**src/rtl/ddr3_pkg.sv**
```systemverilog
// Shared DDR3 command encoding used by the bank FSMs, the arbiter and the
// command generator.
package ddr3_pkg;

    typedef enum logic [2:0] {
        CMD_NOP       = 3'd0,
        CMD_ACTIVATE  = 3'd1,
        CMD_READ      = 3'd2,
        CMD_WRITE     = 3'd3,
        CMD_PRECHARGE = 3'd4
    } ddr3_cmd_t;

endpackage

```
**src/rtl/ddr3_cmd_arbiter_if.sv**
```systemverilog
// Bundle between the per-bank requesters, the command arbiter and the
// downstream DDR3 command generator.
interface ddr3_cmd_arbiter_if #(
    parameter int NUM_BANKS  = 8,
    parameter int ADDR_WIDTH = 14
);
    import ddr3_pkg::*;

    localparam int BANK_W = (NUM_BANKS > 1) ? $clog2(NUM_BANKS) : 1;

    logic [NUM_BANKS-1:0]                 bank_cmd_valid;
    ddr3_cmd_t [NUM_BANKS-1:0]            bank_cmd_type;
    logic [NUM_BANKS-1:0][ADDR_WIDTH-1:0] bank_cmd_addr;
    logic [NUM_BANKS-1:0]                 bank_cmd_grant;

    logic                                 out_cmd_valid;
    ddr3_cmd_t                            out_cmd_type;
    logic [BANK_W-1:0]                    out_cmd_bank;
    logic [ADDR_WIDTH-1:0]                out_cmd_addr;

    // Requester / consumer side (bank FSMs and command generator).
    modport master (
        output bank_cmd_valid, bank_cmd_type, bank_cmd_addr,
        input  bank_cmd_grant,
        input  out_cmd_valid, out_cmd_type, out_cmd_bank, out_cmd_addr
    );

    // Arbiter side.
    modport slave (
        input  bank_cmd_valid, bank_cmd_type, bank_cmd_addr,
        output bank_cmd_grant,
        output out_cmd_valid, out_cmd_type, out_cmd_bank, out_cmd_addr
    );

endinterface

```
**src/rtl/ddr3_cmd_arbiter.sv**
```systemverilog
// Round-robin arbiter for the shared DDR3 command bus. Each bank FSM posts one
// command; the arbiter grants at most one per cycle, honouring tRRD (ACT to
// ACT), tCCD (column to column) and tFAW (four-activate window), and registers
// the granted command towards the command generator.
module ddr3_cmd_arbiter
    import ddr3_pkg::*;
#(
    parameter int NUM_BANKS  = 8,
    parameter int TRRD       = 4,
    parameter int TCCD       = 4,
    parameter int TFAW       = 20,
    parameter int ADDR_WIDTH = 14
) (
    input  logic               clk,
    input  logic               rst_n,
    ddr3_cmd_arbiter_if.slave  bus
);

    localparam int BANK_W    = (NUM_BANKS > 1) ? $clog2(NUM_BANKS) : 1;
    localparam int MAX_T_A   = (TRRD > TCCD) ? TRRD : TCCD;
    localparam int MAX_T     = (MAX_T_A > TFAW) ? MAX_T_A : TFAW;
    localparam int CNT_W     = $clog2(MAX_T + 1);
    localparam int FAW_SLOTS = 4;

    logic [BANK_W-1:0]                rr_ptr_q, rr_ptr_d;
    logic [CNT_W-1:0]                 trrd_cnt_q, trrd_cnt_d;
    logic [CNT_W-1:0]                 tccd_cnt_q, tccd_cnt_d;
    logic [FAW_SLOTS-1:0][CNT_W-1:0]  faw_cnt_q, faw_cnt_d;
    logic                             out_valid_q, out_valid_d;
    ddr3_cmd_t                        out_type_q, out_type_d;
    logic [BANK_W-1:0]                out_bank_q, out_bank_d;
    logic [ADDR_WIDTH-1:0]            out_addr_q, out_addr_d;

    logic [FAW_SLOTS-1:0]             faw_busy_s;
    logic                             faw_full_s;
    logic [NUM_BANKS-1:0]             eligible_s;
    logic                             grant_found_s;
    logic [BANK_W-1:0]                grant_idx_s;
    ddr3_cmd_t                        grant_type_s;
    logic [ADDR_WIDTH-1:0]            grant_addr_s;
    logic                             grant_act_s;
    logic                             grant_col_s;

    // Decide which requesters may issue this cycle under the timing windows.
    always_comb begin
        for (int s = 0; s < FAW_SLOTS; s++) begin
            faw_busy_s[s] = (faw_cnt_q[s] != {CNT_W{1'b0}});
        end
        faw_full_s = &faw_busy_s;
        for (int i = 0; i < NUM_BANKS; i++) begin
            case (bus.bank_cmd_type[i])
                CMD_ACTIVATE:  eligible_s[i] = (trrd_cnt_q == {CNT_W{1'b0}}) && !faw_full_s;
                CMD_READ,
                CMD_WRITE:     eligible_s[i] = (tccd_cnt_q == {CNT_W{1'b0}});
                CMD_PRECHARGE: eligible_s[i] = 1'b1;
                default:       eligible_s[i] = 1'b0;
            endcase
            // Requests are ignored entirely while reset is held.
            eligible_s[i] = eligible_s[i] && bus.bank_cmd_valid[i] && rst_n;
        end
    end

    // Pick the first eligible requester at or after the round-robin pointer.
    always_comb begin
        int cand;
        grant_found_s = 1'b0;
        grant_idx_s   = {BANK_W{1'b0}};
        cand          = 0;
        for (int k = 0; k < NUM_BANKS; k++) begin
            cand = int'(rr_ptr_q) + k;
            if (cand >= NUM_BANKS) begin
                cand = cand - NUM_BANKS;
            end else begin
                cand = cand;
            end
            if (!grant_found_s && eligible_s[cand]) begin
                grant_found_s = 1'b1;
                grant_idx_s   = BANK_W'(cand);
            end else begin
                grant_found_s = grant_found_s;
            end
        end
        grant_type_s = bus.bank_cmd_type[grant_idx_s];
        grant_addr_s = bus.bank_cmd_addr[grant_idx_s];
        grant_act_s  = grant_found_s && (grant_type_s == CMD_ACTIVATE);
        grant_col_s  = grant_found_s && ((grant_type_s == CMD_READ) || (grant_type_s == CMD_WRITE));
    end

    // One-hot grant back to the winning bank FSM in the selection cycle.
    always_comb begin
        bus.bank_cmd_grant = {NUM_BANKS{1'b0}};
        if (grant_found_s) begin
            bus.bank_cmd_grant[grant_idx_s] = 1'b1;
        end else begin
            bus.bank_cmd_grant = {NUM_BANKS{1'b0}};
        end
    end

    // Next-state for pointer, timing counters and the registered output command.
    always_comb begin
        logic faw_loaded;
        if (grant_found_s) begin
            rr_ptr_d = (grant_idx_s == BANK_W'(NUM_BANKS - 1)) ? {BANK_W{1'b0}}
                                                               : grant_idx_s + BANK_W'(1);
        end else begin
            rr_ptr_d = rr_ptr_q;
        end

        if (grant_act_s) begin
            trrd_cnt_d = CNT_W'(TRRD - 1);
        end else if (trrd_cnt_q != {CNT_W{1'b0}}) begin
            trrd_cnt_d = trrd_cnt_q - CNT_W'(1);
        end else begin
            trrd_cnt_d = trrd_cnt_q;
        end

        if (grant_col_s) begin
            tccd_cnt_d = CNT_W'(TCCD - 1);
        end else if (tccd_cnt_q != {CNT_W{1'b0}}) begin
            tccd_cnt_d = tccd_cnt_q - CNT_W'(1);
        end else begin
            tccd_cnt_d = tccd_cnt_q;
        end

        // An ACTIVATE claims the lowest idle slot; busy slots count down.
        faw_loaded = 1'b0;
        for (int s = 0; s < FAW_SLOTS; s++) begin
            if (grant_act_s && !faw_loaded && !faw_busy_s[s]) begin
                faw_cnt_d[s] = CNT_W'(TFAW - 1);
                faw_loaded   = 1'b1;
            end else if (faw_busy_s[s]) begin
                faw_cnt_d[s] = faw_cnt_q[s] - CNT_W'(1);
            end else begin
                faw_cnt_d[s] = faw_cnt_q[s];
            end
        end

        if (grant_found_s) begin
            out_valid_d = 1'b1;
            out_type_d  = grant_type_s;
            out_bank_d  = grant_idx_s;
            out_addr_d  = grant_addr_s;
        end else begin
            out_valid_d = 1'b0;
            out_type_d  = CMD_NOP;
            out_bank_d  = {BANK_W{1'b0}};
            out_addr_d  = {ADDR_WIDTH{1'b0}};
        end
    end

    // State and output registers with asynchronous clear.
    always_ff @(posedge clk or negedge rst_n) begin
        if (!rst_n) begin
            rr_ptr_q    <= {BANK_W{1'b0}};
            trrd_cnt_q  <= {CNT_W{1'b0}};
            tccd_cnt_q  <= {CNT_W{1'b0}};
            faw_cnt_q   <= {(FAW_SLOTS*CNT_W){1'b0}};
            out_valid_q <= 1'b0;
            out_type_q  <= CMD_NOP;
            out_bank_q  <= {BANK_W{1'b0}};
            out_addr_q  <= {ADDR_WIDTH{1'b0}};
        end else begin
            rr_ptr_q    <= rr_ptr_d;
            trrd_cnt_q  <= trrd_cnt_d;
            tccd_cnt_q  <= tccd_cnt_d;
            faw_cnt_q   <= faw_cnt_d;
            out_valid_q <= out_valid_d;
            out_type_q  <= out_type_d;
            out_bank_q  <= out_bank_d;
            out_addr_q  <= out_addr_d;
        end
    end

    assign bus.out_cmd_valid = out_valid_q;
    assign bus.out_cmd_type  = out_type_q;
    assign bus.out_cmd_bank  = out_bank_q;
    assign bus.out_cmd_addr  = out_addr_q;

endmodule

```
**src/flat_wrapper.sv**
```systemverilog
// flat-port wrapper written by rule: the top's interface ports become plain ports
module ddr3_cmd_arbiter_flat import ddr3_pkg::*;
#(
    parameter int NUM_BANKS  = 8,
    parameter int TRRD       = 4,
    parameter int TCCD       = 4,
    parameter int TFAW       = 20,
    parameter int ADDR_WIDTH = 14
)
  (clk, rst_n, bus_bank_cmd_valid, bus_bank_cmd_type, bus_bank_cmd_addr, bus_bank_cmd_grant, bus_out_cmd_valid, bus_out_cmd_type, bus_out_cmd_bank, bus_out_cmd_addr);
  ddr3_cmd_arbiter_if #(.NUM_BANKS(NUM_BANKS), .ADDR_WIDTH(ADDR_WIDTH)) bus_i ();
  input  logic clk;
  input  logic rst_n;
  input wire logic [$bits(bus_i.bank_cmd_valid)-1:0] bus_bank_cmd_valid;
  input wire logic [$bits(bus_i.bank_cmd_type)-1:0] bus_bank_cmd_type;
  input wire logic [$bits(bus_i.bank_cmd_addr)-1:0] bus_bank_cmd_addr;
  output wire logic [$bits(bus_i.bank_cmd_grant)-1:0] bus_bank_cmd_grant;
  output wire logic [$bits(bus_i.out_cmd_valid)-1:0] bus_out_cmd_valid;
  output wire logic [$bits(bus_i.out_cmd_type)-1:0] bus_out_cmd_type;
  output wire logic [$bits(bus_i.out_cmd_bank)-1:0] bus_out_cmd_bank;
  output wire logic [$bits(bus_i.out_cmd_addr)-1:0] bus_out_cmd_addr;
  assign bus_i.bank_cmd_valid = bus_bank_cmd_valid;
  assign bus_i.bank_cmd_type = bus_bank_cmd_type;
  assign bus_i.bank_cmd_addr = bus_bank_cmd_addr;
  assign bus_bank_cmd_grant = bus_i.bank_cmd_grant;
  assign bus_out_cmd_valid = bus_i.out_cmd_valid;
  assign bus_out_cmd_type = bus_i.out_cmd_type;
  assign bus_out_cmd_bank = bus_i.out_cmd_bank;
  assign bus_out_cmd_addr = bus_i.out_cmd_addr;
  ddr3_cmd_arbiter #(.NUM_BANKS(NUM_BANKS), .TRRD(TRRD), .TCCD(TCCD), .TFAW(TFAW), .ADDR_WIDTH(ADDR_WIDTH)) u_core (.clk(clk), .rst_n(rst_n), .bus(bus_i));
endmodule
```
**config.mk**
```make
export PLATFORM = ihp-sg13g2
export DESIGN_NAME = ddr3_cmd_arbiter_flat
export DESIGN_NICKNAME = d
export VERILOG_FILES = /design/src/rtl/ddr3_pkg.sv /design/src/rtl/ddr3_cmd_arbiter_if.sv /design/src/rtl/ddr3_cmd_arbiter.sv /design/src/flat_wrapper.sv
export SDC_FILE = /design/constraint.sdc
export NUM_CORES = 1
export LEC_CHECK = 0
export ABC_CLOCK_PERIOD_IN_PS = 3600
export BUFFER_PORTS_ARGS = -buffer_cell sg13g2_buf_1
export CORE_UTILIZATION = 48
export CTS_CLUSTER_DIAMETER = 100
export DETAILED_ROUTE_END_ITERATION = 16
export PLACE_DENSITY_LB_ADDON = 0.3
export SLEW_MARGIN = 25
export SYNTH_ARGS = -nofsm -noshare
export SYNTH_HDL_FRONTEND = slang
export SYNTH_SLANG_ARGS = --single-unit
```
**constraint.sdc**
```tcl
create_clock -name clk -period 3.6 [get_ports clk]
set_input_delay 0.36 -clock clk [delete_from_list [all_inputs] [get_ports clk]]
set_output_delay 0.36 -clock clk [all_outputs]
set_load 0.01 [all_outputs]
```
-- Yosys cells after proc, flatten, opt, wreduce, memory -nomap -nowiden
Index checks and enable logic that the tools add are counted.
- bits in registers: 54
- output and inout port bits: 29
- logic and storage cells: 243
- $add $sub $neg: 22
- $lt $le $gt $ge: 18
- eq/ne operators: 36
- muxes and demuxes: 83
- reductions and logical operators: 73
- operators by type and width (operator ; number):
    $lt 32x5->1 const B ; 8
    $mux 32 ; 8
    $ge 32x5->1 const B ; 7
    $sub 32x5->32 const B ; 7
    $mux 5 ; 12
    $eq 3x2->1 const B ; 18
    $bmux 14 s3 ; 1
    $mux 3 ; 12
    $logic_and 1x1->1 ; 34
    $reduce_bool 5->1 ; 6
    $sub 5x1->5 const B ; 6
    $mux 1 ; 29
    $mux 14 ; 2
    $eq 3x1->1 const B ; 9
    $eq 3x3->1 const B ; 9
    $bmux 1 s3 ; 8
    $pmux 1 s3 ; 8
    $add 3x3->4 const B ; 4
    $reduce_or 2->1 ; 8
    $logic_not 1->1 ; 15
    $reduce_bool 2->1 ; 6
    $logic_not 5->1 ; 2
    $bmux 3 s3 ; 1
    $add 3x2->4 const B ; 2
    other kinds (10) ; 10

-- Longest topological paths before layout
Gate-level depths: netlist (run 1).
- depth in word-level cells: 50
- depth in mapped cells: 21
- depth with buffers taken out: 15

-- Least setup slack after synthesis (run 1)
OpenSTA, ideal clock, no wires.
- path kind: register to output
- start point: reg u_core.faw_cnt_q[5] (netlist bit)
- end point: out bus_bank_cmd_grant[4]
- arrival time: 2.273 ns
- setup slack: 0.967 ns
- stages on the path, launching flop included: 19
- buffers on the path: 7
- path through: dfrbpq_1 -> buf_8 -> nor4_2 -> a22oi_1 -> buf_4 -> a221oi_1 -> or3_1 -> mux4_1 -> a21oi_1 -> o21ai_1 -> and4_1 -> buf_1 -> or2_1 -> buf_8 -> inv_4 -> buf_4 -> buf_2 -> buf_2 -> nor3_1
- cells in the longest elaborated chain, start to end: 37
- RTL lines (what ; RTL line ; source):
    start, declared ; ddr3_cmd_arbiter.sv:28 ; logic [FAW_SLOTS-1:0][CNT_W-1:0] faw_cnt_q, faw_cnt_d;
    start signal, assigned ; ddr3_cmd_arbiter.sv:157 ; faw_cnt_q <= {(FAW_SLOTS*CNT_W){1'b0}};
    start signal, assigned ; ddr3_cmd_arbiter.sv:166 ; faw_cnt_q <= faw_cnt_d;
    $reduce_bool 5->1 (*) ; ddr3_cmd_arbiter.sv:47 ; faw_busy_s[s] = (faw_cnt_q[s] != {CNT_W{1'b0}});
    $reduce_and 4->1 (*) ; ddr3_cmd_arbiter.sv:49 ; faw_full_s = &faw_busy_s;
    $logic_not 1->1 (*) ; ddr3_cmd_arbiter.sv:52 ; CMD_ACTIVATE: eligible_s[i] = (trrd_cnt_q == {CNT_W{1'b0}}) && !faw_full_s;
    $logic_and 1x1->1 (*) ; ddr3_cmd_arbiter.sv:52 ;
    $pmux 1 s3 ; ddr3_cmd_arbiter.sv:51 ; case (bus.bank_cmd_type[i])
    $logic_and 1x1->1 (2 in series) ; ddr3_cmd_arbiter.sv:59 ; eligible_s[i] = eligible_s[i] && bus.bank_cmd_valid[i] && rst_n;
    $bmux 1 s3 ; ddr3_cmd_arbiter.sv:76 ; if (!grant_found_s && eligible_s[cand]) begin
    $mux 1 (implied by the code) (2 in series) ; ddr3_cmd_arbiter.sv:76 ;
    (+19 left out) ; n/a ;
    $logic_not 1->1 ; ddr3_cmd_arbiter.sv:76 ;
    $logic_and 1x1->1 ; ddr3_cmd_arbiter.sv:76 ;
    $mux 3 ; ddr3_cmd_arbiter.sv:76 ;
    $lt 3x4->1 (implied by the code) or $ge 3x1->1 (tied branches) ; ddr3_cmd_arbiter.sv:93 ; bus.bank_cmd_grant[grant_idx_s] = 1'b1;
    $logic_and 1x1->1 (implied by the code) ; ddr3_cmd_arbiter.sv:93 ;
    $mux 1 (implied by the code) ; ddr3_cmd_arbiter.sv:93 ;
    $demux 1 s3 ; ddr3_cmd_arbiter.sv:93 ;
    $mux 8 (*) ; ddr3_cmd_arbiter.sv:92 ; if (grant_found_s) begin
    end, declared ; flat_wrapper.sv:17 ; output wire logic [$bits(bus_i.bank_cmd_grant)-1:0] bus_bank_cmd_grant;
Mark *: on every way between the ends. The rest lies on a longest branch, timed or not. The select of a mux whose other input is x is not followed.

-- Final worst setup path (run 1)
- start point: reg u_core.faw_cnt_q[6] (netlist bit)
- end point: out bus_bank_cmd_grant[5]
Same word-level chain as after synthesis.

==> results.toml, run 1 <==
[timing]
setup_viol = 0
fmax_ghz = 0.3028
fin_ws_ns = 0.2977
slew_headroom = 0.8544
finalMaxSlewViolations = 0
finClkSkew_ns = 0.008368
setup_tns_ns = 0
worst_pin_slew_ns = 0.3651
finalHoldViolations = 0
post-route-min-period_ns = 3.302
finalCritPeriodShare = 0.9173
whs_ns = 0.2877
drv_fanout = 0

[cts]
cts_hold_buffers = 0
cts_buffer_depth = 2
worstSkewPairLatency_ns = 0.23
clk_pin_slew_ns = 0.05
numCtsBuffers = 9
root_buffer = "buf_4"
cts_tree = "built"
ctsHtreeMaxLevel = 3
cts.sinks = 54

[grt]
grt_pass1_wl_um = 34880
grt_max_degree = 9
antenna_found_initial = 0
grt_overflow = 0
grt_pass1_vias = 4904
grtUsageTotal = 0.1073

[synthesis]
ys_ff_latch = 54
ys.warnings.count = 1
syn_area_mm2 = 0.008352
synth-seq-area-share = 0.3168
synth_fp_nets = 696
syn_area_per_cell_um2 = 15.18
postSynthCellCount = 550
synth_cell_type_count = 34

[routing]
wl_um = 22470
wl_per_cell_um = 29.84
metal4_wirelength_um = 1062
vias = 5035
drt_iter0_markers = 328
wl_metal2_um = 12140
vias_per_cell = 6.687
ant_nets = 0
first_pass_iters = 4
dr_wl_metal3_um = 9260
route.detailed.drc = 0

[worst_setup_path]
crit_path_top_delay_cell = "dfrbpq_1"
crit_start = "u_core.faw_cnt_q[6]"
crit_chain = "nor4_2 -> a22oi_1 -> buf_2 -> a221oi_1 -> or3_1 -> mux4_1 -> nand3_1 -> o21ai_1 -> o21ai_1 -> or2_2 -> inv_4 -> buf_2 -> buf_2 -> nand2_1 -> nor2_1 -> buf_1"
required_ns = 3.24
cp.arrival_ns = 2.94
max_stage_delay_ns = 0.22
timing.rr.start = "u_core.faw_cnt_q[6]"
cp_top_family = "simple AND/OR/NAND/NOR gates"
crit_buf_inv = 5
crit_top_cell = "buf_2"
cp-start-kind = "flip-flop"
crit_type = "flip-flop to output pin"
path_max_fanout = 8
cp-end-kind = "output pin"

[die]
die-area_mm2 = 0.02786
io_pins = 175
die_y_um = 166.9
n_tap_cell = 0
placeableCoreArea_mm2 = 0.01690
rows = 34
start_util = 0.4941
die_w_um = 166.9

[outcome]
outcome = "finished clean"

[final_layout]
finalNetCount = 899
area_growth_pct = 17.47
diodes = 0
drive_gt1_frac = 0.03586

[run]
drv_cap = 0

[place]
gp_congestion = 0.6070
dpl.hpwl_um = 18940
numPortBuffers = 174
pre_cts_slack_ns = 0.1885

[min_path]
min_path_type = "flip-flop to flip-flop"
hold_start = "u_core.trrd_cnt_q[4]"
-- state kept, by name, indices dropped and copies added (netlist names) --
register / cells
u_core.faw_cnt_q: 20
u_core.trrd_cnt_q: 5
u_core.bus.out_cmd_addr: 14
u_core.bus.out_cmd_type: 3
u_core.rr_ptr_q: 3
u_core.bus.out_cmd_valid: 1
u_core.bus.out_cmd_bank: 3
u_core.tccd_cnt_q: 5
-- final timing paths --
check	to	slack, ns	depth (start not counted)
max	bus_bank_cmd_grant[5]	0.30	16
max reg2reg	u_core.bus.out_cmd_addr[4]	0.37	19
min reg2reg	u_core.trrd_cnt_q[4]	0.29	2
min	u_core.trrd_cnt_q[4]	0.29	2
min in group asynchronous	u_core.bus.out_cmd_valid	0.41	1
max in group asynchronous	u_core.bus.out_cmd_addr[0]	2.15	5
-- cells in the final DEF, fill, tap and decap left out, types with 17 or more instances in the layout --
| master | count |
|---|---|
| nand2_1 | 72 |
| dfrbpq_1 | 54 |
| inv_1 | 23 |
| nand3_1 | 22 |
| mux4_1 | 28 |
| nor2b_1 | 23 |
| mux2_1 | 24 |
| o21ai_1 | 37 |
| nor3_1 | 17 |
| a21oi_1 | 43 |
| a22oi_1 | 20 |
| and2_1 | 18 |
| or3_1 | 19 |
| buf_1 | 225 |
| nor2_1 | 26 |
-- logic make-up after synthesis --
logic type	share of synthesized area
AO/OA/AOI/OAI	0.1522
XOR/XNOR	0.008691
buffers and inverters	0.06648
flip-flops	0.3168
multiplexers	0.1799
AND/OR/NAND/NOR	0.2759
-- synthesized netlist by cell type --
cell / n / area, µm²
nand2_1: 73 / 529.8
and3_1: 3 / 38.10
a21o_1: 11 / 139.7
nand4_1: 8 / 87.09
xor2_1: 2 / 29.03
a22oi_1: 20 / 217.0
o21ai_1: 37 / 335.7
or4_1: 2 / 29.03
nand3_1: 22 / 199.6
xnor2_1: 3 / 43.55
mux2_1: 24 / 435.5
buf_1: 16 / 116.1
nor4_2: 3 / 65.32
or2_1: 4 / 36.29
buf_4: 7 / 101.6
and2_1: 18 / 163.3
nor2_1: 27 / 196.0
nor3_2: 1 / 16.33
inv_1: 21 / 114.3
dfrbpq_1: 54 / 2645
a221oi_1: 13 / 188.7
buf_8: 3 / 70.76
inv_4: 1 / 10.89
and4_1: 1 / 14.52
nor4_1: 7 / 76.20
a21oi_1: 43 / 390.1
mux4_1: 28 / 1067
nand3b_1: 11 / 139.7
or3_1: 19 / 241.3
nor2b_1: 23 / 208.7
nand2b_1: 11 / 99.79
nor3_1: 18 / 163.3
buf_2: 14 / 127.0
inv_2: 2 / 14.52
-- stage by stage --
| stage | area [µm²] | utilization | instances |
|---|---|---|---|
| floorplan | 8352 | - | 550 |
| global placement | 9507 | 0.5625 | 726 |
| detailed placement | 9507 | 0.5625 | 726 |
| CTS | 9653 | 0.5711 | 737 |
| global route | 9810 | 0.5804 | 753 |
| finish | 9810 | 0.5804 | 753 |
-- metal layers --
metal / GRT usage / vias up / share of wire
Metal5: 0 / - / 0
Metal1: - / 2478 / -
Metal4: 0.005398 / 0 / 0.047
Metal3: 0.1513 / 202 / 0.41
Metal2: 0.2905 / 2355 / 0.54
-- tightest hold or removal path, cell delays in order, from the launching register on --
cell and delay, ns:
dfrbpq_1 0.20, inv_1 0.03, a21oi_1 0.03
-- what timing repair did --
action | in CTS | in global routing
setup endpoints to repair | 1 | 18
setup buffers | 0 | 16
resized for setup | 1 | 5
pin swaps | 0 | 9
-- area by class of cell --
type | instances | area [µm²]
Multi-Input combinational cell | 432 | 5167
Clock buffer | 9 | 130.6
Timing Repair Buffer | 232 | 1716
Inverter | 24 | 139.7
Sequential cell | 54 | 2645
Clock inverter | 2 | 10.89
Fill cell | 942 | 7092
Power of run 1 is left out: the tool's default activity adds up to more than one toggle a clock period on the data nets, which glitch-free logic cannot reach.
==> run 2, diff against run 1 <==
--- a/config.mk
+++ b/config.mk
@@ -5,7 +5,7 @@
 export SDC_FILE = /design/constraint.sdc
 export NUM_CORES = 1
 export LEC_CHECK = 0
-export ABC_CLOCK_PERIOD_IN_PS = 3600
+export ABC_CLOCK_PERIOD_IN_PS = 4000
 export BUFFER_PORTS_ARGS = -buffer_cell sg13g2_buf_1
 export CORE_UTILIZATION = 48
 export CTS_CLUSTER_DIAMETER = 100
==> constraint.sdc (replaced) <==
create_clock -name clk -period 4 [get_ports clk]
set_input_delay 0.4 -clock clk [delete_from_list [all_inputs] [get_ports clk]]
set_output_delay 0.4 -clock clk [all_outputs]
set_load 0.01 [all_outputs]
==> results.toml, run 2 (synthesized netlist as in run 1, its figures left out) <==
[place]
numPortBuffers = 174
gp_congestion = 0.5985
dpl.hpwl_um = 18590

[timing]
setup_tns_ns = 0
finalMaxSlewViolations = 0
drv_fanout = 0
rsz0062_at_grt = "no"
fmax_ghz = 0.2718
finalHoldViolations = 0
slew_headroom = 0.8399
finClkSkew_ns = 0.01313
setup_viol = 0
post-route-min-period_ns = 3.680
worst_pin_slew_ns = 0.4014
finalCritPeriodShare = 0.9199

[routing]
drt_iter0_markers = 446
first_pass_iters = 4
vias = 5027
wl_um = 22040
route.detailed.drc = 0
ant_nets = 0
vias_per_cell = 6.830
wl_per_cell_um = 29.94

[cts]
cts_setup_buffers = 0
numCtsBuffers = 9
cts_hold_buffers = 0
postCtsResizedCells = 0
cts.sinks = 54
worstSkewPairLatency_ns = 0.25
cts_tree = "built"
ctsHtreeMaxLevel = 3
root_buffer = "buf_4"
cts_buffer_depth = 2
clk_pin_slew_ns = 0.05

[final_layout]
final_common_cell = "buf_1"
finish.utilization = 0.5706
top_register = "u_core.faw_cnt_q"
largest_reg_flops = 20
drive_gt1_frac = 0.02310
finalNetCount = 882
fillers = 950
diodes = 0
area_growth_pct = 15.49
final_cell_mix = "215 x buf_1, 73 x nand2_1, 54 x dfrbpq_1"

[worst_setup_path]
reg2reg_setup_slack_ns = 0.46
ff2ff_path_depth = 17
cp.arrival_ns = 3.28
required_ns = 3.60
reg2reg_to = "u_core.bus.out_cmd_addr[6]"
cp-end-kind = "output pin"
timing.rr.start = "u_core.faw_cnt_q[5]"
crit_type = "flip-flop to output pin"
cp-start-kind = "flip-flop"
path_max_fanout = 8

[min_path]
hold_start = "u_core.trrd_cnt_q[4]"
min_path_type = "flip-flop to flip-flop"
min_to = "u_core.trrd_cnt_q[4]"
holdPathStages = 2

[die]
die_w_um = 166.9
placeableCoreArea_mm2 = 0.01690
die_y_um = 166.9
start_util = 0.4941
die-area_mm2 = 0.02786
rows = 34
n_tap_cell = 0
io_pins = 175

[grt]
antenna_found_initial = 0
grt_pass1_vias = 4848
grt_max_degree = 9
grt_overflow = 0
grt_pass1_wl_um = 33980
grtUsageTotal = 0.1059

[run]
drv_cap = 0

[outcome]
outcome = "finished clean"
## run 2: worst max-delay path, stage by stage, from the launching register on
cell and delay (ns):
dfrbpq_1 0.23, nor4_2 0.23, a22oi_1 0.30, buf_1 0.18, a221oi_1 0.29, or3_1 0.18, mux4_1 0.20, nand3_1 0.11
o21ai_1 0.15, o21ai_1 0.18, or2_1 0.17, inv_4 0.08, buf_1 0.19, buf_1 0.23, nand2_1 0.14, nor2_1 0.08
buf_1 0.11
## run 2: area by class of cell
class / count / area (µm²) / share of cell area
flip-flops and latches: 54 / 2645 / 0.2743
repair buffers: 215 / 1560 / 0.1618
clock inverters: 2 / 10.89 / 0.001129
multi-input cells: 432 / 5158 / 0.5348
clock buffers: 9 / 130.6 / 0.01354
inverters: 24 / 139.7 / 0.01448
## run 2: metal layers
layer   global-route usage  up-vias  wire length [µm]
Metal1                   -     2455                 -
Metal2              0.2879     2391             11920
Metal3              0.1500      181              9172
Metal4            0.002781        0               947
Metal5                   0        -                 0
## run 2: worst max path at each step
stage | startpoint | endpoint | cells after the start
after CTS | u_core.tccd_cnt_q[0] | bus_bank_cmd_grant[5] | 16
after global placement | u_core.tccd_cnt_q[0] | u_core.bus.out_cmd_addr[2] | 17
after global routing | u_core.faw_cnt_q[0] | bus_bank_cmd_grant[5] | 16
after detailed placement | u_core.tccd_cnt_q[0] | u_core.bus.out_cmd_addr[6] | 17
final | u_core.faw_cnt_q[5] | bus_bank_cmd_grant[5] | 16
after floorplan | u_core.faw_cnt_q[5] | bus_bank_cmd_grant[4] | 18
## run 2: through the flow
stage               hold WS (ns)  worst slack (ns)  area, µm²  std cells
floorplan                 0.2554             1.327       8352        550
global placement          0.2663            0.5908       9497        725
detailed placement        0.2704            0.4858       9497        725
CTS                       0.2858            0.2966       9638        736
global route              0.3052           0.02363       9645        736
finish                    0.2891            0.3205       9645        736
Power of run 2 is left out for the same reason.
